## src/rtl/ahb_imem_slave.sv

```systemverilog
// AHB-Lite read-only slave serving instruction memory to the cache refill master.
// Drives a synchronous single-port macro, with optional wait states and two-cycle ERROR replies.
module ahb_imem_slave #(
  parameter int unsigned MEM_BYTES   = 32'd16384,
  parameter int unsigned WAIT_CYCLES = 32'd0,
  parameter logic [31:0] BASE_ADDR   = 32'h0000_0000,
  localparam int unsigned AW         = $clog2(MEM_BYTES) - 32'd2
) (
  input  logic          HCLK,
  input  logic          HRESETn,
  input  logic          HSEL,
  input  logic [31:0]   HADDR,
  input  logic [1:0]    HTRANS,
  input  logic          HWRITE,
  input  logic [2:0]    HSIZE,
  input  logic [2:0]    HBURST,
  input  logic          HREADY,
  output logic [31:0]   HRDATA,
  output logic          HREADYOUT,
  output logic          HRESP,
  output logic          mem_cen,
  output logic [AW-1:0] mem_addr,
  input  logic [31:0]   mem_dout
);

  typedef enum logic [1:0] {
    ST_IDLE = 2'd0,
    ST_RD   = 2'd1,
    ST_ERR1 = 2'd2,
    ST_ERR2 = 2'd3
  } state_t;

  localparam logic [2:0] WAIT_MAX = WAIT_CYCLES[2:0];

  state_t        state_r;
  state_t        state_nxt_s;
  logic [2:0]    wait_cnt_r;
  logic [31:0]   hold_r;
  logic [31:0]   data_r;
  logic [AW-1:0] addr_r;
  logic [31:0]   offset_s;
  logic          accept_s;
  logic          out_of_range_s;
  logic          is_err_s;
  logic          rd_issue_s;
  logic          rd_done_s;
  logic [31:0]   rd_word_s;
  logic          unused_s;

  function automatic logic misaligned(input logic [2:0] size, input logic [1:0] lsb);
    logic bad;
    case (size)
      3'd0:    bad = 1'b0;
      3'd1:    bad = lsb[0];
      3'd2:    bad = (lsb != 2'b00);
      default: bad = 1'b1;
    endcase
    return bad;
  endfunction

  assign unused_s       = ^{HBURST, HTRANS[0]};
  assign offset_s       = HADDR - BASE_ADDR;
  assign accept_s       = HSEL & HREADY & HTRANS[1];
  assign out_of_range_s = (offset_s >= MEM_BYTES);
  assign is_err_s       = HWRITE | out_of_range_s | misaligned(HSIZE, HADDR[1:0]);
  // Only issue a memory read when this slave is ready to take the address phase.
  assign rd_issue_s     = accept_s & ~is_err_s & HREADYOUT;

  assign mem_cen   = ~rd_issue_s;
  assign mem_addr  = rd_issue_s ? offset_s[AW+1:2] : addr_r;
  assign rd_done_s = (state_r == ST_RD) & HREADYOUT;
  assign rd_word_s = (WAIT_MAX == 3'd0) ? mem_dout : hold_r;
  assign HRDATA    = rd_done_s ? rd_word_s : data_r;

  // State register.
  always_ff @(posedge HCLK or negedge HRESETn) begin
    if (!HRESETn) begin
      state_r <= ST_IDLE;
    end else begin
      state_r <= state_nxt_s;
    end
  end

  // Next-state: every ready cycle hands over to whatever the bus presents.
  always_comb begin
    state_t bus_nxt;
    if (!accept_s) begin
      bus_nxt = ST_IDLE;
    end else if (is_err_s) begin
      bus_nxt = ST_ERR1;
    end else begin
      bus_nxt = ST_RD;
    end
    state_nxt_s = state_r;
    case (state_r)
      ST_IDLE: state_nxt_s = bus_nxt;
      ST_RD: begin
        if (HREADYOUT) begin
          state_nxt_s = bus_nxt;
        end else begin
          state_nxt_s = ST_RD;
        end
      end
      ST_ERR1: state_nxt_s = ST_ERR2;
      ST_ERR2: state_nxt_s = bus_nxt;
      default: state_nxt_s = ST_IDLE;
    endcase
  end

  // Output decode of the data-phase handshake.
  always_comb begin
    HREADYOUT = 1'b1;
    HRESP     = 1'b0;
    case (state_r)
      ST_IDLE: begin
        HREADYOUT = 1'b1;
        HRESP     = 1'b0;
      end
      ST_RD: begin
        HREADYOUT = (wait_cnt_r == WAIT_MAX);
        HRESP     = 1'b0;
      end
      ST_ERR1: begin
        HREADYOUT = 1'b0;
        HRESP     = 1'b1;
      end
      ST_ERR2: begin
        HREADYOUT = 1'b1;
        HRESP     = 1'b1;
      end
      default: begin
        HREADYOUT = 1'b1;
        HRESP     = 1'b0;
      end
    endcase
  end

  // Wait-state counter: saturates at WAIT_MAX, clears when the read completes.
  always_ff @(posedge HCLK or negedge HRESETn) begin
    if (!HRESETn) begin
      wait_cnt_r <= 3'd0;
    end else if (state_r != ST_RD) begin
      wait_cnt_r <= 3'd0;
    end else if (rd_done_s) begin
      wait_cnt_r <= 3'd0;
    end else if (wait_cnt_r != WAIT_MAX) begin
      wait_cnt_r <= wait_cnt_r + 3'd1;
    end else begin
      wait_cnt_r <= wait_cnt_r;
    end
  end

  // Macro output is only valid in the first data cycle, so hold it for the stall.
  always_ff @(posedge HCLK or negedge HRESETn) begin
    if (!HRESETn) begin
      hold_r <= 32'd0;
    end else if ((state_r == ST_RD) && (wait_cnt_r == 3'd0)) begin
      hold_r <= mem_dout;
    end else begin
      hold_r <= hold_r;
    end
  end

  // Last completed read word, presented whenever no read is completing.
  always_ff @(posedge HCLK or negedge HRESETn) begin
    if (!HRESETn) begin
      data_r <= 32'd0;
    end else if (rd_done_s) begin
      data_r <= rd_word_s;
    end else begin
      data_r <= data_r;
    end
  end

  // Last issued word address, so mem_addr stays put between accesses.
  always_ff @(posedge HCLK or negedge HRESETn) begin
    if (!HRESETn) begin
      addr_r <= '0;
    end else if (rd_issue_s) begin
      addr_r <= offset_s[AW+1:2];
    end else begin
      addr_r <= addr_r;
    end
  end

endmodule

```

## config.mk

```make
export PLATFORM = ihp-sg13g2
export DESIGN_NAME = ahb_imem_slave
export DESIGN_NICKNAME = d
export VERILOG_FILES = /design/src/rtl/ahb_imem_slave.sv
export SDC_FILE = /design/constraint.sdc
export NUM_CORES = 1
export LEC_CHECK = 0
export ABC_AREA = 1
export BUFFER_PORTS_ARGS = -buffer_cell sg13g2_buf_2
export CAP_MARGIN = 20
export CELL_PAD_IN_SITES_DETAIL_PLACEMENT = 0
export CELL_PAD_IN_SITES_GLOBAL_PLACEMENT = 1
export CORE_MARGIN = 25
export CORE_UTILIZATION = 32
export CTS_CLUSTER_SIZE = 8
export DETAILED_ROUTE_END_ITERATION = 12
export PLACE_DENSITY_LB_ADDON = 0.1
export SYNTH_ARGS = -nofsm -noshare
export SYNTH_HDL_FRONTEND = slang
export SYNTH_SLANG_ARGS = --single-unit
```

## constraint.sdc

```tcl
create_clock -name HCLK -period 0.89 [get_ports HCLK]
set_input_delay 0.0445 -clock HCLK [delete_from_list [all_inputs] [get_ports HCLK]]
set_output_delay 0.0445 -clock HCLK [all_outputs]
set_load 0.01 [all_outputs]
```

==> metrics, run 1 <==
Initial Util 32.8%; antenna violations before repair 0; Worst-path clk slew 0.05 ns; CP Launch Type flop; chip width between 150 and 200 µm; detailed placement HPWL 7900 µm; CTS buffer count 9; critical path type reg -> out; pin count of the biggest net entering global routing 9; dpl ws -0.0930 ns; status finished with violations; Slew Limit Fails 0; Synth Net Count 247; clock sink count 49; syn_area_per_cell between 20 and 25 µm²; critical path endpoint category primary output; setup violators final 91; final setup margin -0.365 ns; total track usage 5.41%; wire length per cell approximately 28 µm; Worst slew margin 94.6%; layout cell share with drive strength beyond 1 between 40 and 50%; Post-Route WL 10,300 µm; Metal4 GRT Util 0%; Row Count 28; Worst-Skew Late Latency between 0.2 and 0.25 ns; post-synthesis cell count 170; Die Ht roughly 160 µm; Core Region 0.0113 mm²; detailed-route vias per instance between 4 and 5; P&R area growth vs syn 64.9%; Peak supply drop around 13 mV; Worst Tran Pin Value 0.135 ns; YS warnings 1; GRT Metal2 Usage 12.7%; Hold Path Class in -> reg; H-tree levels 3; Well Taps 0; top cells by area, synth dfrbpq_1, mux2_1, nand2_1; Setup Skew 0.00475 ns; area share of the leading cell type in the synthesized netlist approximately two thirds; fin crit share 141%; sequential share of the synthesized area 64.9%; number of cells after detailed placement 315; Final Hold Viols 0; Final ANT Viol Nets 0; # Max-Cap Violations 0; Vias 1,813; root buffer cell buf_4; vias in the first global route 1,943; Req. time, crit path 0.85 ns; Final nets 447; reg-to-reg endpoint data_r[28]; minimum clock period approximately 1.3 ns; worst reg-to-reg setup slack -0.18 ns; worst r2r path cells 8; fin cells approximately 380; Ant. Diodes 0; first-pass GRT wire length 13,800 µm; DR pass1 iterations 4; Worst Setup EP HRDATA[28]; Yosys reg bits 49; IO Port Bufs 119; Synth cell types 16; CTS tree built; DRC 0; max-fanout violation count 0; gr busiest metal Metal2; synthesized cell area 0.00370 mm²; gpl congestion 0.587; Arrival @ worst endpoint 1.21 ns; Max clock buf depth 2; biggest area consumer among synthesized cells dfrbpq_1; failing checks setup timing; maximum clock rate 0.797 GHz; RSZ-0062 raised after global routing yes; worst setup path start state_r[0]; final setup TNS -21.25 ns; power density over cell area about 1400 mW/mm²; Die Area 0.0248 mm²; leakage power 374 nW; RR Startpoint state_r[0]; Max FO, Critical Path 7; initial DRC count between 60 and 70; Metal3 Usage GRT a little under a tenth; remaining global-route overflow 0; I/O pins 124
-- worst min path at each step --
stage                 startpoint          to  slack [ns]  cells after the start
finish                  HADDR[3]   addr_r[1]        0.02                      3
global route        mem_dout[26]  data_r[26]       0.003                      2
CTS                  mem_dout[0]   data_r[0]       0.001                      2
detailed placement      HADDR[6]   addr_r[4]        0.24                      3
global placement       HADDR[11]   addr_r[9]        0.24                      3
floorplan                HRESETn   addr_r[0]        0.14                      0
-- registers in the layout, summed over array words and instances, names as in the netlist --
signal / cells
addr_r: 12
data_r: 32
wait_cnt_r: 3
state_r: 2
-- critical path: stages, from the launching register on --
cell	delay [ns]
dfrbpq_1	0.19
inv_2	0.03
nor2_2	0.07
nand3_1	0.13
buf_2	0.13
buf_16	0.10
buf_16	0.08
mux2_1	0.15
buf_2	0.10
-- logic make-up after synthesis --
family                 share of synthesized area [%]
AND/OR/NAND/NOR                                 15.3
flip-flops                                      64.9
multiplexers                                    15.7
buffers and inverters                           2.70
AO/OA/AOI/OAI                                   1.37
-- per-layer routing --
metal / wire length (µm) / vias to the layer above
Metal1: - / 1013
Metal2: 5480 / 788
Metal3: 4800 / 12
Metal4: 40 / 0
Metal5: 0 / -
-- synth_stat cells (all sizes together) --
library cell  number
inv                5
nor2b              1
nand3             14
nor2              17
dfrbpq            49
buf                7
mux2              32
nand2             38
o21ai              3
nor3               2
a21oi              2
-- cell usage in the layout (no fill, tap or decap), types with 7 or more instances in the layout --
cell type / synthesis / routed
buf_1: 1 / 33
buf_16: 0 / 7
buf_2: 4 / 124
buf_4: 2 / 13
dfrbpq_1: 49 / 48
dlygate4sd3_1: 0 / 22
inv_1: 5 / 10
mux2_1: 32 / 32
nand2_1: 37 / 25
nand2_2: 1 / 13
nand3_1: 14 / 14
nor2_1: 15 / 14
-- layout make-up --
| type | instances | area, µm² |
|---|---|---|
| clock buffer | 9 | 131 |
| multi-input combinational | 109 | 1250 |
| fill | 636 | 5180 |
| timing repair buffer | 196 | 2240 |
| sequential | 49 | 2400 |
| clock inverter | 7 | 38.1 |
| inverter | 5 | 34.5 |
-- power breakdown --
| group | internal, mW | switching, mW | total (mW) |
|---|---|---|---|
| Clock | 0.397 | 0.517 | 0.914 |
| Sequential | 4.10 | 0.143 | 4.24 |
| Combinational | 2.23 | 1.43 | 3.66 |
| Total | 6.72 | 2.09 | 8.81 |
-- metrics by stage --
step,hold WS [ns],power [mW],instance area (µm²),util [%]
after floorplan,0.142,5.64,3750,-
after global placement,0.236,7.05,5140,45.5
after detailed placement,0.238,7.07,5140,45.5
after CTS,0.00105,8.11,5620,49.8
after global routing,0.00334,9.24,6100,54.1
final,0.0206,8.81,6100,54.1
-- repair_timing --
action,4_1_cts,5_1_grt
hold buffers,16,6
pin swaps,5,2
hold endpoints to repair,16,6
endpoints found under the setup margin,91,92
gates resized for setup,6,18
setup buffers,1,21
gates cloned,0,0
Note: power is estimated with default switching activity, not from simulation.
==> run 2, diff against run 1 <==
CELL_PAD_IN_SITES_DETAIL_PLACEMENT = not set   (was 0)
CELL_PAD_IN_SITES_GLOBAL_PLACEMENT = not set   (was 1)
CORE_UTILIZATION = 40   (was 32)
PLACE_DENSITY = 0.76   (was not set)
PLACE_DENSITY_LB_ADDON = not set   (was 0.1)
==> run 2 against run 1 <==
The flow still finishes with violations (setup timing). Global-route usage rose by 0.97 points. Sequential cell count did not move. Via count did not move. Sequential power barely moved. Wire length fell by 1.8%. First-iteration DRC count rose by 38%. Clock-buffer cell count did not move. Fmax fell by 2.6%. Worst hold slack got worse by 0.0089 ns. Final cell count fell by 6.7%. Die area fell by 14%. Critical path depth rose by 1. Critical path type unchanged.
==> metrics, run 2 (same netlist as run 1, synthesis figures left out) <==
P&R area growth vs syn 54.1%; total track usage 6.38% (+0.97 points); DR pass1 iterations 4 (unchanged); clock sink count 49 (unchanged); Ant. Diodes 0 (unchanged); fin crit share 145% (+3.8 points); fin cells 350 (-6.7%); Comb power frac 35.7% (-5.8 points); Bufs and invs on worst path 3 (-2); Sw Share 23.4% (-0.28 points); dpl ws -0.136 ns (-0.0433 ns); Max clock buf depth 2 (unchanged); Max FO, Critical Path 8 (+1); CP Launch Type flop; status finished with violations; vias in the first global route 1,946 (+0.15%); most common cell after layout, fill and taps aside buf_2; gpl congestion 0.560 (-4.7%); worst setup path start state_r[0]; # Max-Cap Violations 0 (unchanged); Largest regs data_r (32), addr_r (12), wait_cnt_r (3); Switching Power 1.87 mW (-10%); Peak supply drop 23.3 mV (+77%); crit path cell chain inv_2, nor2_2, nand3_1, a21oi_2, nand2_2, buf_8, nand2_2, nand2_2, buf_8; wire length per cell 29.0 µm (+5.2%); RR Startpoint state_r[0]; Worst Tran Pin Value 0.208 ns (+0.0728 ns); setup violators final 93 (+2.2%); sequential share of power 53.0% (+4.9 points); DRC 0 (unchanged); detailed-route vias per instance 5.18 (+7.1%); CTS buffer count 9 (unchanged); Initial Util 40.9% (+8.2 points); Hold Path Class in -> reg; pin count of the biggest net entering global routing 9 (unchanged); remaining global-route overflow 0 (unchanged); chip width 146 µm (-7.2%); Final ANT Viol Nets 0 (unchanged); Die Area 0.0214 mm² (-14%); Final nets 422 (-5.6%); layout cell share with drive strength beyond 1 50.6% (+5.0 points); minimum clock period 1.29 ns (+0.0336 ns); final setup margin -0.399 ns (-0.0336 ns); critical path endpoint category primary output; leakage power 259 nW (-31%); Core Region 0.00903 mm² (-20%); detailed placement HPWL 7890 µm (-0.25%); first-pass GRT wire length 14,500 µm (+5.2%); Slew Limit Fails 0 (unchanged); Worst slew margin 91.7% (-2.9 points); power density over cell area 1400 mW/mm² (-3.0%); CTS tree built; Worst-path clk slew 0.05 ns (about the same); Arrival @ worst endpoint 1.24 ns (+0.03 ns); Biggest register data_r; number of cells after detailed placement 315 (unchanged); slowest stage delay, CP 0.20 ns (about the same); failing checks setup timing; I/O pins 124 (unchanged); worst reg-to-reg setup slack -0.22 ns (-0.04 ns); Crit path max-delay family simple AND/OR/NAND/NOR gates; antenna violations before repair 0 (unchanged); Worst-Skew Late Latency 0.23 ns (about the same); Row Count 25 (-11%); H-tree levels 3 (unchanged); Final Hold Viols 0 (unchanged); Internal Power 6.11 mW (-9.1%); worst hold slack 0.0117 ns (-0.00893 ns); initial DRC count 90 (+38%); maximum clock rate 0.776 GHz (-2.6%); most frequent cells in the layout buf_2, dfrbpq_1, mux2_1; slowest CP cell dfrbpq_1; root buffer cell buf_4; Vias 1,813 (unchanged); Well Taps 0 (unchanged); Post-Route WL 10,100 µm (-1.8%); RSZ-0062 raised after global routing yes; critical path type reg -> out; Die Ht 146 µm (-7.2%); Most common cell on crit path nand2_2; hold path startpoint mem_dout[6]; Largest register FFs 32 (unchanged); Clock Power Share 11.3% (+0.9 points); IO Port Bufs 119 (unchanged); Setup Skew 0.00795 ns (+0.00320 ns); max-fanout violation count 0 (unchanged); Req. time, crit path 0.85 ns (about the same)
run 2: worst paths after layout:
check / end / cells after the start
worst max-delay path: mem_addr[5] / 9
worst min-delay path: data_r[6] / 2
worst max register to register: addr_r[11] / 8
worst min register to register: addr_r[7] / 2
max in group asynchronous: data_r[25] / 3
min in group asynchronous: addr_r[1] / 2
run 2: final cells by class:
| cell class | count | area [µm²] |
|---|---|---|
| clock inverter | 7 | 38.1 |
| clock buffer | 9 | 131 |
| fill | 442 | 3330 |
| sequential | 49 | 2400 |
| inverter | 5 | 29.0 |
| multi-input combinational | 109 | 1280 |
| timing repair buffer | 171 | 1810 |
run 2: metal layers:
layer,GRT usage (%),up-vias,wire length (µm)
Metal5,0,-,0
Metal1,-,961,-
Metal2,17.1,805,5910
Metal3,9.24,47,4000
Metal4,0.0855,0,224
run 2: through the flow:
step	util [%]	TNS, ns	total power [mW]	cell area, µm²
finish	63.1	-21.52	7.99	5700
global route	63.1	-29.47	8.40	5700
CTS	62.5	-20.52	8.07	5640
detailed placement	56.2	-6.66	7.00	5070
global placement	56.2	-2.77	6.95	5070
floorplan	-	-1.17	5.64	3750
run 2: power by group through the flow:
stage	Sequential [mW]	Clock, mW	Combinational, mW
floorplan	4.24	0	1.40
global placement	4.28	0	2.67
detailed placement	4.28	0	2.72
CTS	4.25	0.924	2.90
global route	4.28	1.01	3.12
finish	4.24	0.901	2.85
run 2: timing repair:
action / 4_1_cts / 5_1_grt
hold buffers: 6 / 4
gates resized for setup: 26 / 6
hold endpoints to repair: 6 / 4
pin swaps: 5 / 1
setup buffers: 17 / 3
gates cloned: 0 / 0
endpoints found under the setup margin: 89 / 93
==> run 3, diff against run 2 <==
SETUP_SLACK_MARGIN = 0.05   (was not set)
==> run 3 against run 2 <==
The run still ends with setup timing unresolved. Sequential share of layout area up 0.39 points. Combinational power shrank 2%. First-iteration DRC count is 40% higher. Sequential power is essentially flat. Global-route usage down 0.52 points. Largest cell class unchanged. Largest power group unchanged. Worst setup slack worse by 0.0081 ns. Core utilization shrank 0.58 points. Critical path depth stayed put. Wire length is 6.4% lower. Register-to-register slack better by 0.04 ns. Critical path type unchanged. Cell area down 0.92%.
==> metrics, run 3 (same netlist as run 1, synthesis figures left out) <==
worst r2r path cells 8 (unchanged); critical path endpoint category primary output; CTS buffer count 9 (unchanged); Die Area 0.0214 mm² (unchanged); final setup margin -0.407 ns (-0.00813 ns); Ant. Diodes 0 (unchanged); hold path startpoint mem_dout[17]; Req. time, crit path 0.85 ns (about the same); most frequent cells in the layout buf_2, dfrbpq_1, buf_1; FF+latch area 0.00240 mm² (unchanged); critical path type reg -> out; max layer used Metal4; Worst-Skew Late Latency 0.22 ns (about the same); layout cell share with drive strength beyond 1 47.9% (-2.7 points); worst hold slack 0.0192 ns (+0.00755 ns); maximum clock rate 0.771 GHz (-0.63%); DR pass1 iterations 4 (unchanged); minimum clock period 1.30 ns (+0.00813 ns); initial DRC count 126 (+40%); Switching Power 1.83 mW (-2.0%); Biggest register data_r; RSZ-0062 raised after global routing yes; Max clock buf depth 2 (unchanged); Max FO, Critical Path 8 (unchanged); fin cells 353 (+0.86%); post-place instance area 0.00509 mm² (+0.36%); Largest register FFs 32 (unchanged); gpl congestion 0.550 (-1.8%); Largest regs data_r (32), addr_r (12), wait_cnt_r (3); clock sink count 49 (unchanged); antenna violations before repair 0 (unchanged); pin count of the biggest net entering global routing 9 (unchanged); Die Ht 146 µm (unchanged); Layout Cell Area excl Fill 0.00564 mm² (-0.92%); IO Port Bufs 119 (unchanged); fill count 460 (+4.1%); Well Taps 0 (unchanged); Worst Tran Pin Value 0.218 ns (+0.0104 ns); Sw Share 23.2% (-0.26 points); wire length per cell 26.9 µm (-7.2%); reg-to-reg endpoint addr_r[3]; status finished with violations; Comb power frac 35.4% (-0.3 points); Metal4 wire length 53 µm (-76%); fin crit share 146% (+0.91 points); vias in the first global route 1,871 (-3.9%); Final nets 425 (+0.71%); chip width 146 µm (unchanged); CP Launch Type flop; root buffer cell buf_4; P&R area growth vs syn 52.7%; RR Startpoint state_r[0]; number of cells after detailed placement 321 (+1.9%); Final ANT Viol Nets 0 (unchanged); remaining global-route overflow 0 (unchanged); Arrival @ worst endpoint 1.25 ns (about the same); number of cells on the worst hold path 2 (unchanged); failing checks setup timing; Core Region 0.00903 mm² (unchanged); Hold Path Class in -> reg; I/O pins 124 (unchanged); Worst Hold End data_r[17]; Metal3 wire length 3730 µm (-7.0%); leakage power 257 nW (-0.82%); Slew Limit Fails 0 (unchanged); first-pass GRT wire length 13,400 µm (-7.5%); most common cell after layout, fill and taps aside buf_2; Worst slew margin 91.3% (-0.42 points); detailed-route vias per instance 4.88 (-5.7%); Internal Power 6.08 mW (-0.57%); # Max-Cap Violations 0 (unchanged); sequential share of power 53.6% (+0.6 points); worst reg-to-reg setup slack -0.18 ns (+0.04 ns); H-tree levels 3 (unchanged); power density over cell area 1400 mW/mm² (about the same); Row Count 25 (unchanged); Clock Power Share 11.0% (-0.3 points); multi-input logic area 0.00126 mm² (-1.7%); total track usage 5.86% (-0.52 points); Initial Util 40.9% (unchanged); setup violators final 91 (-2.2%); routed length on Metal2 5710 µm (-3.4%); Vias 1,724 (-4.9%); DRC 0 (unchanged); detailed placement HPWL 7690 µm (-2.5%); Worst-path clk slew 0.05 ns (about the same); CTS tree built; Setup Skew 0.00263 ns (-0.00532 ns); Peak supply drop 11.0 mV (-53%); max-fanout violation count 0 (unchanged); Final Hold Viols 0 (unchanged); Post-Route WL 9490 µm (-6.4%)
## run 3: timing repair
| item | CTS | global route |
|---|---|---|
| setup endpoints to repair | 93 | 93 |
| setup buffers | 10 | 4 |
| pin swaps | 3 | 8 |
| hold endpoints to repair | 5 | 0 |
| resized for setup | 11 | 15 |
| hold buffers | 5 | 0 |
## run 3: area by class of cell
| type | count | area share, % |
|---|---|---|
| Clock buffer | 9 | 2.31 |
| Clock inverter | 7 | 0.675 |
| Sequential cell | 49 | 42.6 |
| Inverter | 5 | 0.514 |
| Timing Repair Buffer | 174 | 31.6 |
| Multi-Input combinational cell | 109 | 22.3 |
## run 3: through the flow
| stage | util (%) | setup WS, ns | power (mW) | TNS (ns) |
|---|---|---|---|---|
| after floorplan | - | -0.0819 | 5.64 | -1.17 |
| after global placement | 56.4 | -0.0807 | 6.94 | -3.70 |
| after detailed placement | 56.4 | -0.142 | 6.99 | -6.59 |
| after CTS | 60.7 | -0.357 | 7.95 | -17.50 |
| after global routing | 62.5 | -0.554 | 8.34 | -29.39 |
| final | 62.5 | -0.407 | 7.91 | -18.85 |
## run 3: power groups by stage
stage | sequential [mW] | combinational [mW] | clock (mW)
final | 4.24 | 2.80 | 0.872
after global routing | 4.29 | 3.07 | 0.978
after CTS | 4.25 | 2.80 | 0.903
after detailed placement | 4.29 | 2.71 | 0
after global placement | 4.27 | 2.68 | 0
after floorplan | 4.24 | 1.40 | 0
## run 3: critical path, cell delays in order (launching register included)
cell and delay, ns:
dfrbpq_1 0.19, inv_2 0.03, nor2_2 0.06, nand3_1 0.12, a21oi_2 0.14, buf_2 0.12, buf_8 0.08, nand3_1 0.13
nand2_2 0.07, buf_8 0.08
## run 3: worst max-delay path by stage
stage                        end  cells past startpoint  slack [ns]  startpoint
floorplan              addr_r[2]                      7       -0.08  state_r[1]
global placement     mem_addr[3]                      8       -0.08  state_r[0]
detailed placement   mem_addr[3]                      8       -0.14  state_r[0]
CTS                 mem_addr[10]                      9       -0.36  state_r[0]
global route         mem_addr[3]                      9       -0.55  state_r[0]
finish               mem_addr[3]                      9       -0.41  state_r[0]
## run 3: per-layer routing
layer	track usage, %	vias up
Metal1	-	965
Metal4	0	0
Metal2	15.8	748
Metal3	8.47	11
Metal5	0	-
